<file path="config.mk">
export PLATFORM = asap7
export DESIGN_NAME = sat_alu_pipe
export DESIGN_NICKNAME = d
export VERILOG_FILES = /design/src/rtl/sat_alu_pkg.sv /design/src/rtl/sat_alu_core.sv /design/src/rtl/sat_alu_pipe.sv
export SDC_FILE = /design/constraint.sdc
export NUM_CORES = 1
export LEC_CHECK = 0
export BUFFER_PORTS_ARGS = -buffer_cell BUFx3_ASAP7_75t_R
export CAP_MARGIN = 20
export CORE_ASPECT_RATIO = 0.5
export CORE_MARGIN = 0.75
export CORE_UTILIZATION = 55
export CORNER = TC
export CTS_CLUSTER_SIZE = 12
export DETAILED_ROUTE_END_ITERATION = 6
export PLACE_DENSITY = 0.84
export SYNTH_ARGS = -nofsm -noshare
export SYNTH_HDL_FRONTEND = slang
export SYNTH_SLANG_ARGS = --single-unit
</file>
<file path="constraint.sdc">
# times in ps, capacitances in fF
create_clock -name clk -period 535 [get_ports clk]
set_input_delay 107 -clock clk [delete_from_list [all_inputs] [get_ports clk]]
set_output_delay 107 -clock clk [all_outputs]
set_load 10 [all_outputs]
</file>
<file path="src/rtl/sat_alu_pkg.sv">
// Shared operation encoding and signed-extreme helpers for the saturating ALU pipeline.
package sat_alu_pkg;

    typedef enum logic [1:0] {
        OP_ADD  = 2'b00,
        OP_SUB  = 2'b01,
        OP_LTU  = 2'b10,
        OP_PASS = 2'b11
    } op_e;

    localparam int MAX_W = 64;

    // Bit patterns 0111...1 and 1000...0 for a w-bit two's-complement value.
    function automatic logic [MAX_W-1:0] signed_max(input int w);
        return (MAX_W'(1) << (w - 1)) - MAX_W'(1);
    endfunction

    function automatic logic [MAX_W-1:0] signed_min(input int w);
        return MAX_W'(1) << (w - 1);
    endfunction

endpackage

</file>
<file path="src/rtl/sat_alu_core.sv">
// Combinational ALU: signed add/sub with overflow detect, unsigned less-than, pass-through.
// Define SAT_ALU_SATURATE_EN to clamp overflowing results to the signed extreme instead of wrapping.
module sat_alu_core
    import sat_alu_pkg::*;
#(
    parameter int WIDTH = 8
) (
    input  op_e              op,
    input  logic [WIDTH-1:0] a,
    input  logic [WIDTH-1:0] b,
    output logic [WIDTH-1:0] y,
    output logic             overflow
);

`ifdef SAT_ALU_SATURATE_EN
    localparam logic [WIDTH-1:0] SMAX = WIDTH'(signed_max(WIDTH));
    localparam logic [WIDTH-1:0] SMIN = WIDTH'(signed_min(WIDTH));
`endif

    logic [WIDTH-1:0] sum;
    logic [WIDTH-1:0] diff;

    assign sum  = a + b;
    assign diff = a - b;

    // NOTE: every output gets a default first so no path through the case can infer a latch.
    always_comb begin
        y        = a;
        overflow = 1'b0;
        case (op)
            OP_ADD: begin
                y        = sum;
                overflow = (a[WIDTH-1] == b[WIDTH-1]) && (sum[WIDTH-1] != a[WIDTH-1]);
            end
            OP_SUB: begin
                y        = diff;
                overflow = (a[WIDTH-1] != b[WIDTH-1]) && (diff[WIDTH-1] != a[WIDTH-1]);
            end
            OP_LTU:  y = {{(WIDTH-1){1'b0}}, (a < b)};
            default: y = a;
        endcase
`ifdef SAT_ALU_SATURATE_EN
        // On signed overflow the true result always carries the sign of a.
        if (overflow) begin
            y = a[WIDTH-1] ? SMIN : SMAX;
        end
`endif
    end

endmodule

</file>
<file path="src/rtl/sat_alu_pipe.sv">
// Two-stage valid/ready pipelined saturating ALU with a saturating overflow-event counter.
// Result clamping is enabled by defining SAT_ALU_SATURATE_EN (see sat_alu_core).
module sat_alu_pipe
    import sat_alu_pkg::*;
#(
    parameter int WIDTH = 8,
    parameter int CNT_W = 16
) (
    input  logic             clk,
    input  logic             rst,
    input  logic             in_valid,
    output logic             in_ready,
    input  logic [1:0]       op,
    input  logic [WIDTH-1:0] a,
    input  logic [WIDTH-1:0] b,
    output logic             out_valid,
    input  logic             out_ready,
    output logic [WIDTH-1:0] y,
    output logic             overflow,
    input  logic             cnt_clr,
    output logic [CNT_W-1:0] ovf_count
);

    localparam logic [CNT_W-1:0] CNT_MAX = '1;

    logic             s1_valid_q, s1_valid_d;
    op_e              s1_op_q, s1_op_d;
    logic [WIDTH-1:0] s1_a_q, s1_a_d;
    logic [WIDTH-1:0] s1_b_q, s1_b_d;
    logic             out_valid_q, out_valid_d;
    logic [WIDTH-1:0] y_q, y_d;
    logic             overflow_q, overflow_d;
    logic [CNT_W-1:0] ovf_count_q, ovf_count_d;

    logic             s2_load;
    logic             in_fire;
    logic             out_fire;
    logic [WIDTH-1:0] core_y;
    logic             core_ovf;

    sat_alu_core #(.WIDTH(WIDTH)) u_core (
        .op       (s1_op_q),
        .a        (s1_a_q),
        .b        (s1_b_q),
        .y        (core_y),
        .overflow (core_ovf)
    );

    // in_ready looks only at state and out_ready, never at in_valid.
    assign s2_load  = s1_valid_q && (!out_valid_q || out_ready);
    assign in_ready = !s1_valid_q || s2_load;
    assign in_fire  = in_valid && in_ready;
    assign out_fire = out_valid_q && out_ready;

    always_comb begin
        s1_valid_d  = s1_valid_q;
        s1_op_d     = s1_op_q;
        s1_a_d      = s1_a_q;
        s1_b_d      = s1_b_q;
        out_valid_d = out_valid_q;
        y_d         = y_q;
        overflow_d  = overflow_q;
        ovf_count_d = ovf_count_q;

        if (in_fire) begin
            s1_valid_d = 1'b1;
            s1_op_d    = op_e'(op);
            s1_a_d     = a;
            s1_b_d     = b;
        end else if (s2_load) begin
            s1_valid_d = 1'b0;
        end

        if (s2_load) begin
            out_valid_d = 1'b1;
            y_d         = core_y;
            overflow_d  = core_ovf;
        end else if (out_fire) begin
            out_valid_d = 1'b0;
        end

        if (cnt_clr) begin
            ovf_count_d = '0;
        end else if (out_fire && overflow_q && (ovf_count_q != CNT_MAX)) begin
            ovf_count_d = ovf_count_q + 1'b1;
        end
    end

    // NOTE: state uses non-blocking assignments so every flop samples pre-edge values.
    // NOTE: datapath registers are reset too, so y reads 0 after reset rather than stale data.
    always_ff @(posedge clk or posedge rst) begin
        if (rst) begin
            s1_valid_q  <= 1'b0;
            s1_op_q     <= OP_ADD;
            s1_a_q      <= '0;
            s1_b_q      <= '0;
            out_valid_q <= 1'b0;
            y_q         <= '0;
            overflow_q  <= 1'b0;
            ovf_count_q <= '0;
        end else begin
            s1_valid_q  <= s1_valid_d;
            s1_op_q     <= s1_op_d;
            s1_a_q      <= s1_a_d;
            s1_b_q      <= s1_b_d;
            out_valid_q <= out_valid_d;
            y_q         <= y_d;
            overflow_q  <= overflow_d;
            ovf_count_q <= ovf_count_d;
        end
    end

    assign out_valid = out_valid_q;
    assign y         = y_q;
    assign overflow  = overflow_q;
    assign ovf_count = ovf_count_q;

endmodule

</file>
==> results.yml, run 1 <==
critical_path:
  critPathBufInv: 1
  cp-end-kind: "output port"
  cpMaxStageDelayCell: "OR3x1"
  r2r_setup_slack_ps: 175
  path_max_fanout: 19
  worstSetupPathType: "flip-flop to output port"
  startpoint_type: "flip-flop"
  rr_endpoint: "y[6]"
  reg2reg_depth: 9
  cp_top_family: "simple AND/OR/NAND/NOR gates"
  cpPeakStageDelay_ps: 84
  required_ps: 428
  cp.arrival_ps: 279
  path_cells: "OR3x1 -> BUFx3"
  timing.rr.start: "s1_a_q[1]"
routing:
  drt_iter0_drc: 107
  avgRoutedWirePerCell_um: 1.774
  drt_pre_antenna_iters: 4
  drtAntennaViolNets: 0
  routed_wl_um: 809
  vias: 3231
  drc: 0
  viasPerCell: 7.086
placed_design:
  place.gp.congestion: 0.5842
  placed_cells: 449
  post-place-ws_ps: 154.6
  dp_hpwl_um: 636.4
  numPortBuffers: 49
run:
  maxCapViolations: 0
outcome:
  status: "finished clean"
grt:
  grt_pass1_vias: 2995
  grt_max_degree: 46
  grt.total_usage_pct: 9.344
  grt-ovfl-total: 0
  grt_pass1_wl_um: 1317
timing:
  final_max_slew_viol_count: 0
  max_freq_ghz: 2.591
  relSlewSlack_pct: 40.06
  min_period_over_period_pct: 72.14
  hold_viol: 0
  tns_ps: 0
  period_minus_slack_ps: 386.0
  fin_ws_ps: 149.0
  rsz0062_at_grt: "no"
  worst_pin_slew_ps: 191.8
  finalSetupViolCount: 0
  fin_skew_ps: 3.764
  holdWs_ps: 57.08
synth:
  synthArstFlopShare_pct: 100.0
  synth-xor-area-share_pct: 8.796
  synthTopCellsByArea: "DFFASRHQNx1 38%, OA21x2 6.2%, INVx1 5.2%"
  syn_area_sq_um: 44.43
  synth-seq-cells: 45
  yosysWarnings: 1
  synthCells: 326
  yosysSeqAreaShare_pct: 38.40
  post_synth_num_cell_types: 41
  synth_comb_area_leader: "compound AO/OA/AOI/OAI gates"
  synth_compound_area_share_pct: 22.19
  synthFlopType: "DFFASRHQNx1"
  synth_top_area_cell: "DFFASRHQNx1"
  syn_avg_cell_area_sq_um: 0.1363
  synth_top_cell_area_share_pct: 38.40
  synthSimpleGateAreaFrac_pct: 19.23
  synth_fa_ha_area_share_pct: 2.691
cts:
  clock-sinks: 45
  cts_resized: 0
  clkTransAtPathRegs_ps: 26
  cts.path.max_buffers: 2
  htreeDepth: 2
  root_buffer: "BUFx4"
  cts_setup_buffers: 0
  cts_tree: "built"
  cts_hold_buf: 0
  cts_made_buffers: 5
  clock_latency_ps: 58
power:
  peakVddDrop_mv: 2.703
  p_leak_uw: 0.03671
  power_uw: 325.0
  power_density_nw_per_um2: 6338
floorplanning:
  boundaryPins: 50
  die_h_um: 7.855
  dieArea_sq_um: 111.6
  initial_core_util_pct: 56.37
  rows: 23
  die_w_um: 14.21
  coreArea_sq_um: 78.80
cells_and_area:
  layoutNonFillerInstCount: 456
  final_common_cell: "INVx1"
  drive_above_1_share_pct: 35.37
  fill_cells: 429
  final_cell_mix: "52 x INVx1, 49 x BUFx3, 45 x DFFASRHQNx1, 45 x TIEHIx1, 27 x OA21x2"
  num-nets-final: 435
  antenna_cells: 0
  multi_input_comb_area_sq_um: 23.50
  syn_to_final_growth_pct: 15.43
  regArea_sq_um: 17.06
min_path:
  hold_depth: 1
  hp-start: "y[1]"
  min_to: "y[1]"
  min_path_type: "flip-flop to flip-flop"
## routing by layer
metal / share of wire [%] / wire length [um] / global-route usage (%) / vias to the layer above
M3: 50 / 403 / 19.62 / 221
M5: 4.1 / 33 / 3.297 / 0
M2: 36 / 290 / 19.86 / 1747
M6: 0 / 0 / 0 / 0
M7: 0 / 0 / 0 / -
M1: - / - / - / 1216
M4: 10 / 83 / 2.837 / 47
## worst reg2reg max path, stage delays in order, from the launching register on
cell and delay, ps:
DFFASRHQNx1 85, INVx1 31, FAx1 31, MAJx2 37
MAJx2 31, MAJx2 29, OA21x2 25, XOR2x2 32
AO21x1 17, AO221x1 27
## power breakdown
group	switching, uW	internal (uW)	leakage (uW)
Combinational	85.4	72.7	0.0281
Clock	31.5	25.6	0.000981
Sequential	16.7	93.1	0.00767
## Yosys cell counts (2+ instances only)
library cell   n
AND2x2        11
AND2x4         2
AND3x1        13
AND4x1         3
AND5x1         5
AO21x1        22
AO221x1        4
AO22x1         5
AO32x1         2
AOI21x1        9
BUFx2          9
BUFx3          2
BUFx4f         2
BUFx6f         3
DFFASRHQNx1   45
FAx1           2
INVx1         53
MAJx2          6
NAND2x1       19
NOR2x1         6
OA211x2        6
OA21x2        27
OA22x2         2
OAI21x1        7
OR2x2          8
OR3x1         10
OR4x1          6
OR5x1          3
XNOR2x1        4
XNOR2x2       14
XOR2x2         6
## registers in the layout, indices dropped and copies added, names as in the netlist
name,cells
out_valid,1
overflow,1
ovf_count,16
s1_a_q,8
s1_b_q,8
s1_op_q,2
s1_valid_q,1
y,8
## metrics by stage
stage | utilization, % | cell area [sq um]
2_1_floorplan | - | 46.35
3_3_place_gp | 64.07 | 50.49
3_5_place_dp | 64.07 | 50.49
4_1_cts | 65.07 | 51.28
5_1_grt | 65.07 | 51.28
6_report | 65.07 | 51.28
## cell type report
| type | instances | share of cell area [%] |
|---|---|---|
| clock buffer | 6 | 1.393 |
| clock inverter | 1 | 0.1422 |
| inverter | 53 | 4.549 |
| multi-input combinational | 211 | 45.83 |
| sequential | 45 | 33.27 |
| tap | 46 | 2.616 |
| tie | 45 | 3.838 |
| timing repair buffer | 49 | 8.359 |
## kinds of logic after synthesis
family                   Yosys count
AND/OR/NAND/NOR                   90
AO/OA/AOI/OAI                     89
buffers and inverters             69
flip-flops                        45
XOR/XNOR                          24
adder cells (fa/ha/maj)            8
other                              1
## how the worst max path moves through the flow
| stage | from | slack (ps) | endpoint | depth (start not counted) |
|---|---|---|---|---|
| after floorplan | s1_a_q[1] | 189 | y[6] | 9 |
| after global placement | out_ready | 164 | s1_b_q[7] | 4 |
| after detailed placement | out_ready | 155 | s1_b_q[7] | 4 |
| after CTS | out_valid | 148 | in_ready | 2 |
| after global routing | out_valid | 138 | in_ready | 2 |
| final | out_valid | 149 | in_ready | 2 |
Note: power is estimated with default switching activity, not from simulation.
==> inputs of run 2 (changes only) <==
--- a/config.mk
+++ b/config.mk
@@ -9,7 +9,7 @@
 export CAP_MARGIN = 20
 export CORE_ASPECT_RATIO = 0.5
 export CORE_MARGIN = 0.75
-export CORE_UTILIZATION = 55
+export CORE_UTILIZATION = 52
 export CORNER = TC
 export CTS_CLUSTER_SIZE = 12
 export DETAILED_ROUTE_END_ITERATION = 6
==> constraint.sdc (replaced) <==
# times in ps, capacitances in fF
create_clock -name clk -period 310 [get_ports clk]
set_input_delay 62 -clock clk [delete_from_list [all_inputs] [get_ports clk]]
set_output_delay 62 -clock clk [all_outputs]
set_load 10 [all_outputs]
==> run 2 against run 1 <==
  * The run now ends with setup timing unresolved
  * Final area rose by 9.1%
  * Register-to-register slack got worse by 190 ps
  * Global-route usage rose by 0.23 points
  * Clock-buffer cell count fell by 1
  * Highest routed layer unchanged
==> results.yml, run 2 (synthesis results as in run 1) <==
grt:
  grt_max_degree: 46
  grt.total_usage_pct: 9.577
  grt-ovfl-total: 0
  grt.m4_usage_pct: 2.823
  globalRoutem3Util_pct: 19.70
  grt_busiest_layer: "M2"
  grt_pass1_wl_um: 1480
  grt_pass1_vias: 3288
  grt_use_m2_pct: 21.19
critical_path:
  worstSetupPathType: "flip-flop to flip-flop"
  cp.arrival_ps: 371
  required_ps: 352
  cp-end-kind: "flip-flop"
  startpoint_type: "flip-flop"
  path_max_fanout: 3
placed_design:
  post-place-ws_ps: -17.61
  numPortBuffers: 49
  placed_cells: 489
  dp_hpwl_um: 686.2
  place.gp.congestion: 0.5857
cells_and_area:
  multi_input_comb_area_sq_um: 23.53
  fill_cells: 390
  final_cell_mix: "96 x BUFx3, 45 x DFFASRHQNx1, 45 x TIEHIx1"
  final_common_cell: "BUFx3"
  layoutNonFillerInstCount: 507
  largest_reg_flops: 16
  syn_to_final_growth_pct: 25.93
  num-nets-final: 485
  antenna_cells: 0
  regArea_sq_um: 17.06
  drive_above_1_share_pct: 44.69
floorplanning:
  die_h_um: 8.036
  initial_core_util_pct: 54.97
  rows: 23
  coreArea_sq_um: 80.82
  die_w_um: 14.57
  boundaryPins: 50
  dieArea_sq_um: 117.1
cts:
  htreeDepth: 2
  cts.path.max_buffers: 2
  clkTransAtPathRegs_ps: 28
  root_buffer: "BUFx4"
  cts_tree: "built"
  clock_latency_ps: 59
  clock-sinks: 45
  cts_hold_buf: 0
  cts_made_buffers: 5
power:
  peakVddDrop_mv: 4.813
  p_clk_share_pct: 16.2
  swShare_pct: 41.42
  power_density_nw_per_um2: 10610
  p_leak_uw: 0.04422
  switchingPower_uw: 245.8
  combPwrFrac_pct: 53.4
  power_frac_seq_pct: 30.4
  intPower_uw: 347.6
timing:
  finalSetupViolCount: 3
  holdWs_ps: 12.05
  final_max_slew_viol_count: 0
  hold_viol: 0
  relSlewSlack_pct: 34.69
  min_period_over_period_pct: 106.1
  fin_ws_ps: -18.80
  period_minus_slack_ps: 328.8
  rsz0062_at_grt: "yes"
  max_freq_ghz: 3.041
  worst_pin_slew_ps: 209.0
  fin_skew_ps: 3.735
routing:
  drt_iter0_drc: 104
  vias: 3472
  routed_wl_um: 903
  drt_pre_antenna_iters: 4
  avgRoutedWirePerCell_um: 1.781
  viasPerCell: 6.848
  drc: 0
  drtAntennaViolNets: 0
outcome:
  failed_checks: "setup timing"
  status: "complete, but fails checks"
run:
  maxCapViolations: 0
min_path:
  min_path_type: "input pin to flip-flop"
==> run 2: cell count changes in the layout (fill, tap and decap cells not counted), moves of 2 or more <==
| cell | before | now |
|---|---|---|
| BUFx3 | 49 | 96 |
| BUFx6f | 0 | 2 |
| INVx1 | 52 | 44 |
| INVx2 | 1 | 8 |
==> run 2: layer usage <==
layer  part of all wire (%)  wire length [um]  vias to the layer above
M7                        0                 0                        -
M4                      9.6                87                       33
M6                        0                 0                        0
M1                        -                 -                     1316
M2                       37               333                     1908
M5                      3.3                30                        0
M3                       50               452                      215
==> run 2: layout make-up <==
type	instances	area share, %
multi-input cells	211	42.06
inverters	53	4.404
tie cells	45	3.518
well taps	46	2.398
clock buffers	5	0.9122
flip-flops and latches	45	30.49
clock inverters	3	0.4691
repair buffers	99	15.74
==> run 2: power by group through the flow <==
| stage | combinational (uW) | clock (uW) | sequential, uW |
|---|---|---|---|
| after floorplan | 246 | 0 | 183 |
| after global placement | 304 | 0 | 184 |
| after detailed placement | 308 | 0 | 185 |
| after CTS | 313 | 97.2 | 180 |
| after global routing | 329 | 103 | 182 |
| final | 317 | 96.1 | 180 |
==> run 2: worst paths after layout <==
check,endpoint,cells after the start,slack [ps],start
min in group asynchronous,y[4],2,41,rst
worst min register to register,y[1],1,57,y[1]
max in group asynchronous,ovf_count[2],2,220,rst
worst max-delay path,y[6],9,-19,s1_b_q[0]
worst min-delay path,out_valid,2,12,out_ready
worst max register to register,y[6],9,-19,s1_b_q[0]
==> run 2: worst max-delay path: stages, from the launching register on <==
cell	delay (ps)
DFFASRHQNx1	75
NOR2x1	22
FAx1	25
MAJx2	33
MAJx2	28
MAJx2	28
OA21x2	24
XOR2x2	32
AO21x1	17
AO221x1	27
==> run 2: what timing repair did <==
item                       CTS  global route
setup endpoints to repair    5             9
setup buffers                4             8
gates resized for setup      3             1
pin swaps                    4             7
==> run 2: per-stage QoR <==
step	power, uW	instance area [sq um]	utilization, %	setup TNS [ps]
3_3_place_gp	488.3	54.22	67.09	-12.10
4_1_cts	590.3	55.40	68.55	-21.10
6_report	593.4	55.94	69.22	-27.63
5_1_grt	614.4	55.94	69.22	-59.85
2_1_floorplan	428.8	46.47	-	-19.38
3_5_place_dp	492.5	54.22	67.09	-25.14
==> inputs of run 3 (changes only) <==
--- a/config.mk
+++ b/config.mk
@@ -5,15 +5,16 @@
 export SDC_FILE = /design/constraint.sdc
 export NUM_CORES = 1
 export LEC_CHECK = 0
+export ABC_AREA = 1
 export BUFFER_PORTS_ARGS = -buffer_cell BUFx3_ASAP7_75t_R
 export CAP_MARGIN = 20
 export CORE_ASPECT_RATIO = 0.5
 export CORE_MARGIN = 0.75
-export CORE_UTILIZATION = 52
+export CORE_UTILIZATION = 53
 export CORNER = TC
 export CTS_CLUSTER_SIZE = 12
 export DETAILED_ROUTE_END_ITERATION = 6
-export PLACE_DENSITY = 0.84
+export PLACE_DENSITY = 0.85
 export SYNTH_ARGS = -nofsm -noshare
 export SYNTH_HDL_FRONTEND = slang
 export SYNTH_SLANG_ARGS = --single-unit
==> run 3 against run 2 <==
  * The flow now finishes without violations
  * Highest routed layer unchanged
  * Clock-buffer cell count stayed put
  * Critical path type unchanged
  * Flip-flop and latch count did not move
  * Combinational power increased by 9.8%
  * Wire length fell by 11%
  * Critical path depth is 1 lower
  * Clock power hardly changed
  * Global-route usage fell by 0.87 points
  * Sequential power is 3% higher
  * Register-to-register slack improved by 29 ps
  * Synthesized cell count grew 17%
  * Non-clock buffer count is 36 lower
==> results.yml, run 3 <==
outcome:
  status: "finished clean"
cts:
  clock_latency_ps: 59
  htreeDepth: 2
  cts_hold_buf: 0
  cts_setup_buffers: 0
  root_buffer: "BUFx4"
  cts_tree: "built"
  cts_resized: 0
  clkTransAtPathRegs_ps: 28
  cts_made_buffers: 5
  cts.path.max_buffers: 2
  clock-sinks: 45
synth:
  syn_area_sq_um: 47.88
  syn_avg_cell_area_sq_um: 0.1257
  synthArstFlopShare_pct: 100.0
  post_synth_num_cell_types: 33
  synthFlopType: "DFFASRHQNx1"
  synthTopCellsByArea: "DFFASRHQNx1 36%, AOI21x1 9.0%, NOR2x1 8.8%"
  yosysMostFrequentCell: "INVx1"
  yosysWarnings: 1
  yosysSeqAreaShare_pct: 35.63
  synth-seq-cells: 45
  synth_top_cell_area_share_pct: 35.63
  synth_top_area_cell: "DFFASRHQNx1"
  synthCells: 381
  yosys-top-cells-count: "53 x INVx1, 48 x NOR2x1, 45 x DFFASRHQNx1"
routing:
  drc: 0
  wirelength_m2_um: 311
  vias: 3359
  routed_wl_um: 808
  dr_wl_m4_um: 73
  drt_pre_antenna_iters: 3
  viasPerCell: 6.326
  drtAntennaViolNets: 0
  wl_m3_um: 395
  drt_iter0_drc: 20
  avgRoutedWirePerCell_um: 1.522
critical_path:
  path_max_fanout: 6
  startpoint_type: "flip-flop"
  cp-end-kind: "flip-flop"
  required_ps: 353
  cp.arrival_ps: 343
  worstSetupPathType: "flip-flop to flip-flop"
  timing.rr.start: "ovf_count[0]"
  startpoint: "ovf_count[0]"
run:
  maxCapViolations: 0
power:
  power_frac_seq_pct: 29.4
  swShare_pct: 47.90
  intPower_uw: 327.5
  p_clk_share_pct: 15.3
  peakVddDrop_mv: 3.256
  power_density_nw_per_um2: 11150
  switchingPower_uw: 301.2
  p_leak_uw: 0.04023
  combPwrFrac_pct: 55.3
cells_and_area:
  syn_to_final_growth_pct: 17.81
  largest_reg_flops: 16
  num-nets-final: 507
  fill_cells: 462
  antenna_cells: 0
  drive_above_1_share_pct: 27.74
  final_common_cell: "BUFx3"
  final_cell_mix: "61 x BUFx3, 52 x INVx1, 48 x NOR2x1"
timing:
  hold_viol: 0
  relSlewSlack_pct: 38.03
  final_max_slew_viol_count: 0
  max_freq_ghz: 3.338
  min_period_over_period_pct: 96.65
  period_minus_slack_ps: 299.6
  fin_ws_ps: 10.39
  rsz0062_at_grt: "no"
  finalSetupViolCount: 0
  fin_skew_ps: 4.882
  tns_ps: 0
  worst_pin_slew_ps: 198.3
placed_design:
  post-place-ws_ps: 11.96
  dp_hpwl_um: 636.3
  numPortBuffers: 49
  place.gp.congestion: 0.5607
floorplanning:
  dieArea_sq_um: 122.8
  coreArea_sq_um: 86.78
  boundaryPins: 50
  die_w_um: 14.94
  rows: 24
  initial_core_util_pct: 55.18
  die_h_um: 8.221
grt:
  grt_pass1_vias: 3302
  grt-ovfl-total: 0
  grt_pass1_wl_um: 1390
  grt.total_usage_pct: 8.709
  grt_max_degree: 46
min_path:
  min_path_type: "input pin to flip-flop"
  hp-start: "in_valid"
==> run 3: cell type report <==
class                   instances  area (sq um)  area share [%]
well taps                      48         1.400           2.481
tie cells                      45         1.968           3.489
clock buffers                   5        0.5103          0.9046
repair buffers                 63         5.628           9.977
clock inverters                 3        0.2624          0.4652
inverters                      68         3.237           5.738
flip-flops and latches         45         17.06           30.24
multi-input cells             254         26.35           46.70
==> run 3: worst paths after layout <==
kind                                endpoint  slack [ps]  depth (start not counted)
max in group asynchronous          s1_b_q[7]         227                          2
worst max register to register  ovf_count[3]          10                          8
worst max-delay path            ovf_count[3]          10                          8
min in group asynchronous       ovf_count[3]          44                          2
worst min-delay path              s1_valid_q          16                          2
worst min register to register          y[4]          58                          1
==> run 3: power groups by stage <==
stage | registers [uW] | clock network, uW | logic [uW]
global route | 187 | 103 | 365
floorplan | 187 | 0 | 296
global placement | 190 | 0 | 345
CTS | 185 | 98.2 | 349
detailed placement | 190 | 0 | 348
finish | 185 | 96.1 | 348
==> run 3: layer usage <==
| layer | global-route usage (%) | vias to the layer above | share of wire, % |
|---|---|---|---|
| M7 | 0 | - | 0 |
| M4 | 3.187 | 36 | 9.0 |
| M6 | 0 | 0 | 0 |
| M5 | 2.504 | 0 | 3.3 |
| M1 | - | 1344 | - |
| M2 | 19.27 | 1811 | 38 |
| M3 | 17.43 | 168 | 49 |
==> run 3: critical path, cell delays in order, from the launching register on <==
cell	delay [ps]
DFFASRHQNx1	76
NOR2x2	22
AND2x4	26
AND3x4	29
AOI21x1	41
BUFx6f	33
INVx3	13
OR3x1	31
NAND2x1	12
==> run 3: cell families after synthesis <==
family | count (synthesis) | share of synthesized area, %
fa+ha+maj | 4 | 1.401
simple gates | 131 | 25.15
flops | 45 | 35.63
other cells | 1 | 0.09135
buf+inv | 81 | 9.257
compound gates | 104 | 23.39
xor+xnor | 15 | 5.085
==> run 3: per-stage QoR <==
| stage | instance area [sq um] | util, % | hold WS, ps | total power [uW] | cells |
|---|---|---|---|---|---|
| after CTS | 56.41 | 65.00 | 14.97 | 632.2 | 531 |
| after floorplan | 49.81 | - | 56.37 | 483.2 | 425 |
| after detailed placement | 55.64 | 64.11 | 58.57 | 537.4 | 523 |
| final | 56.41 | 65.00 | 16.44 | 628.8 | 531 |
| after global routing | 56.41 | 65.00 | 11.83 | 655.6 | 531 |
| after global placement | 55.64 | 64.11 | 59.01 | 534.5 | 523 |
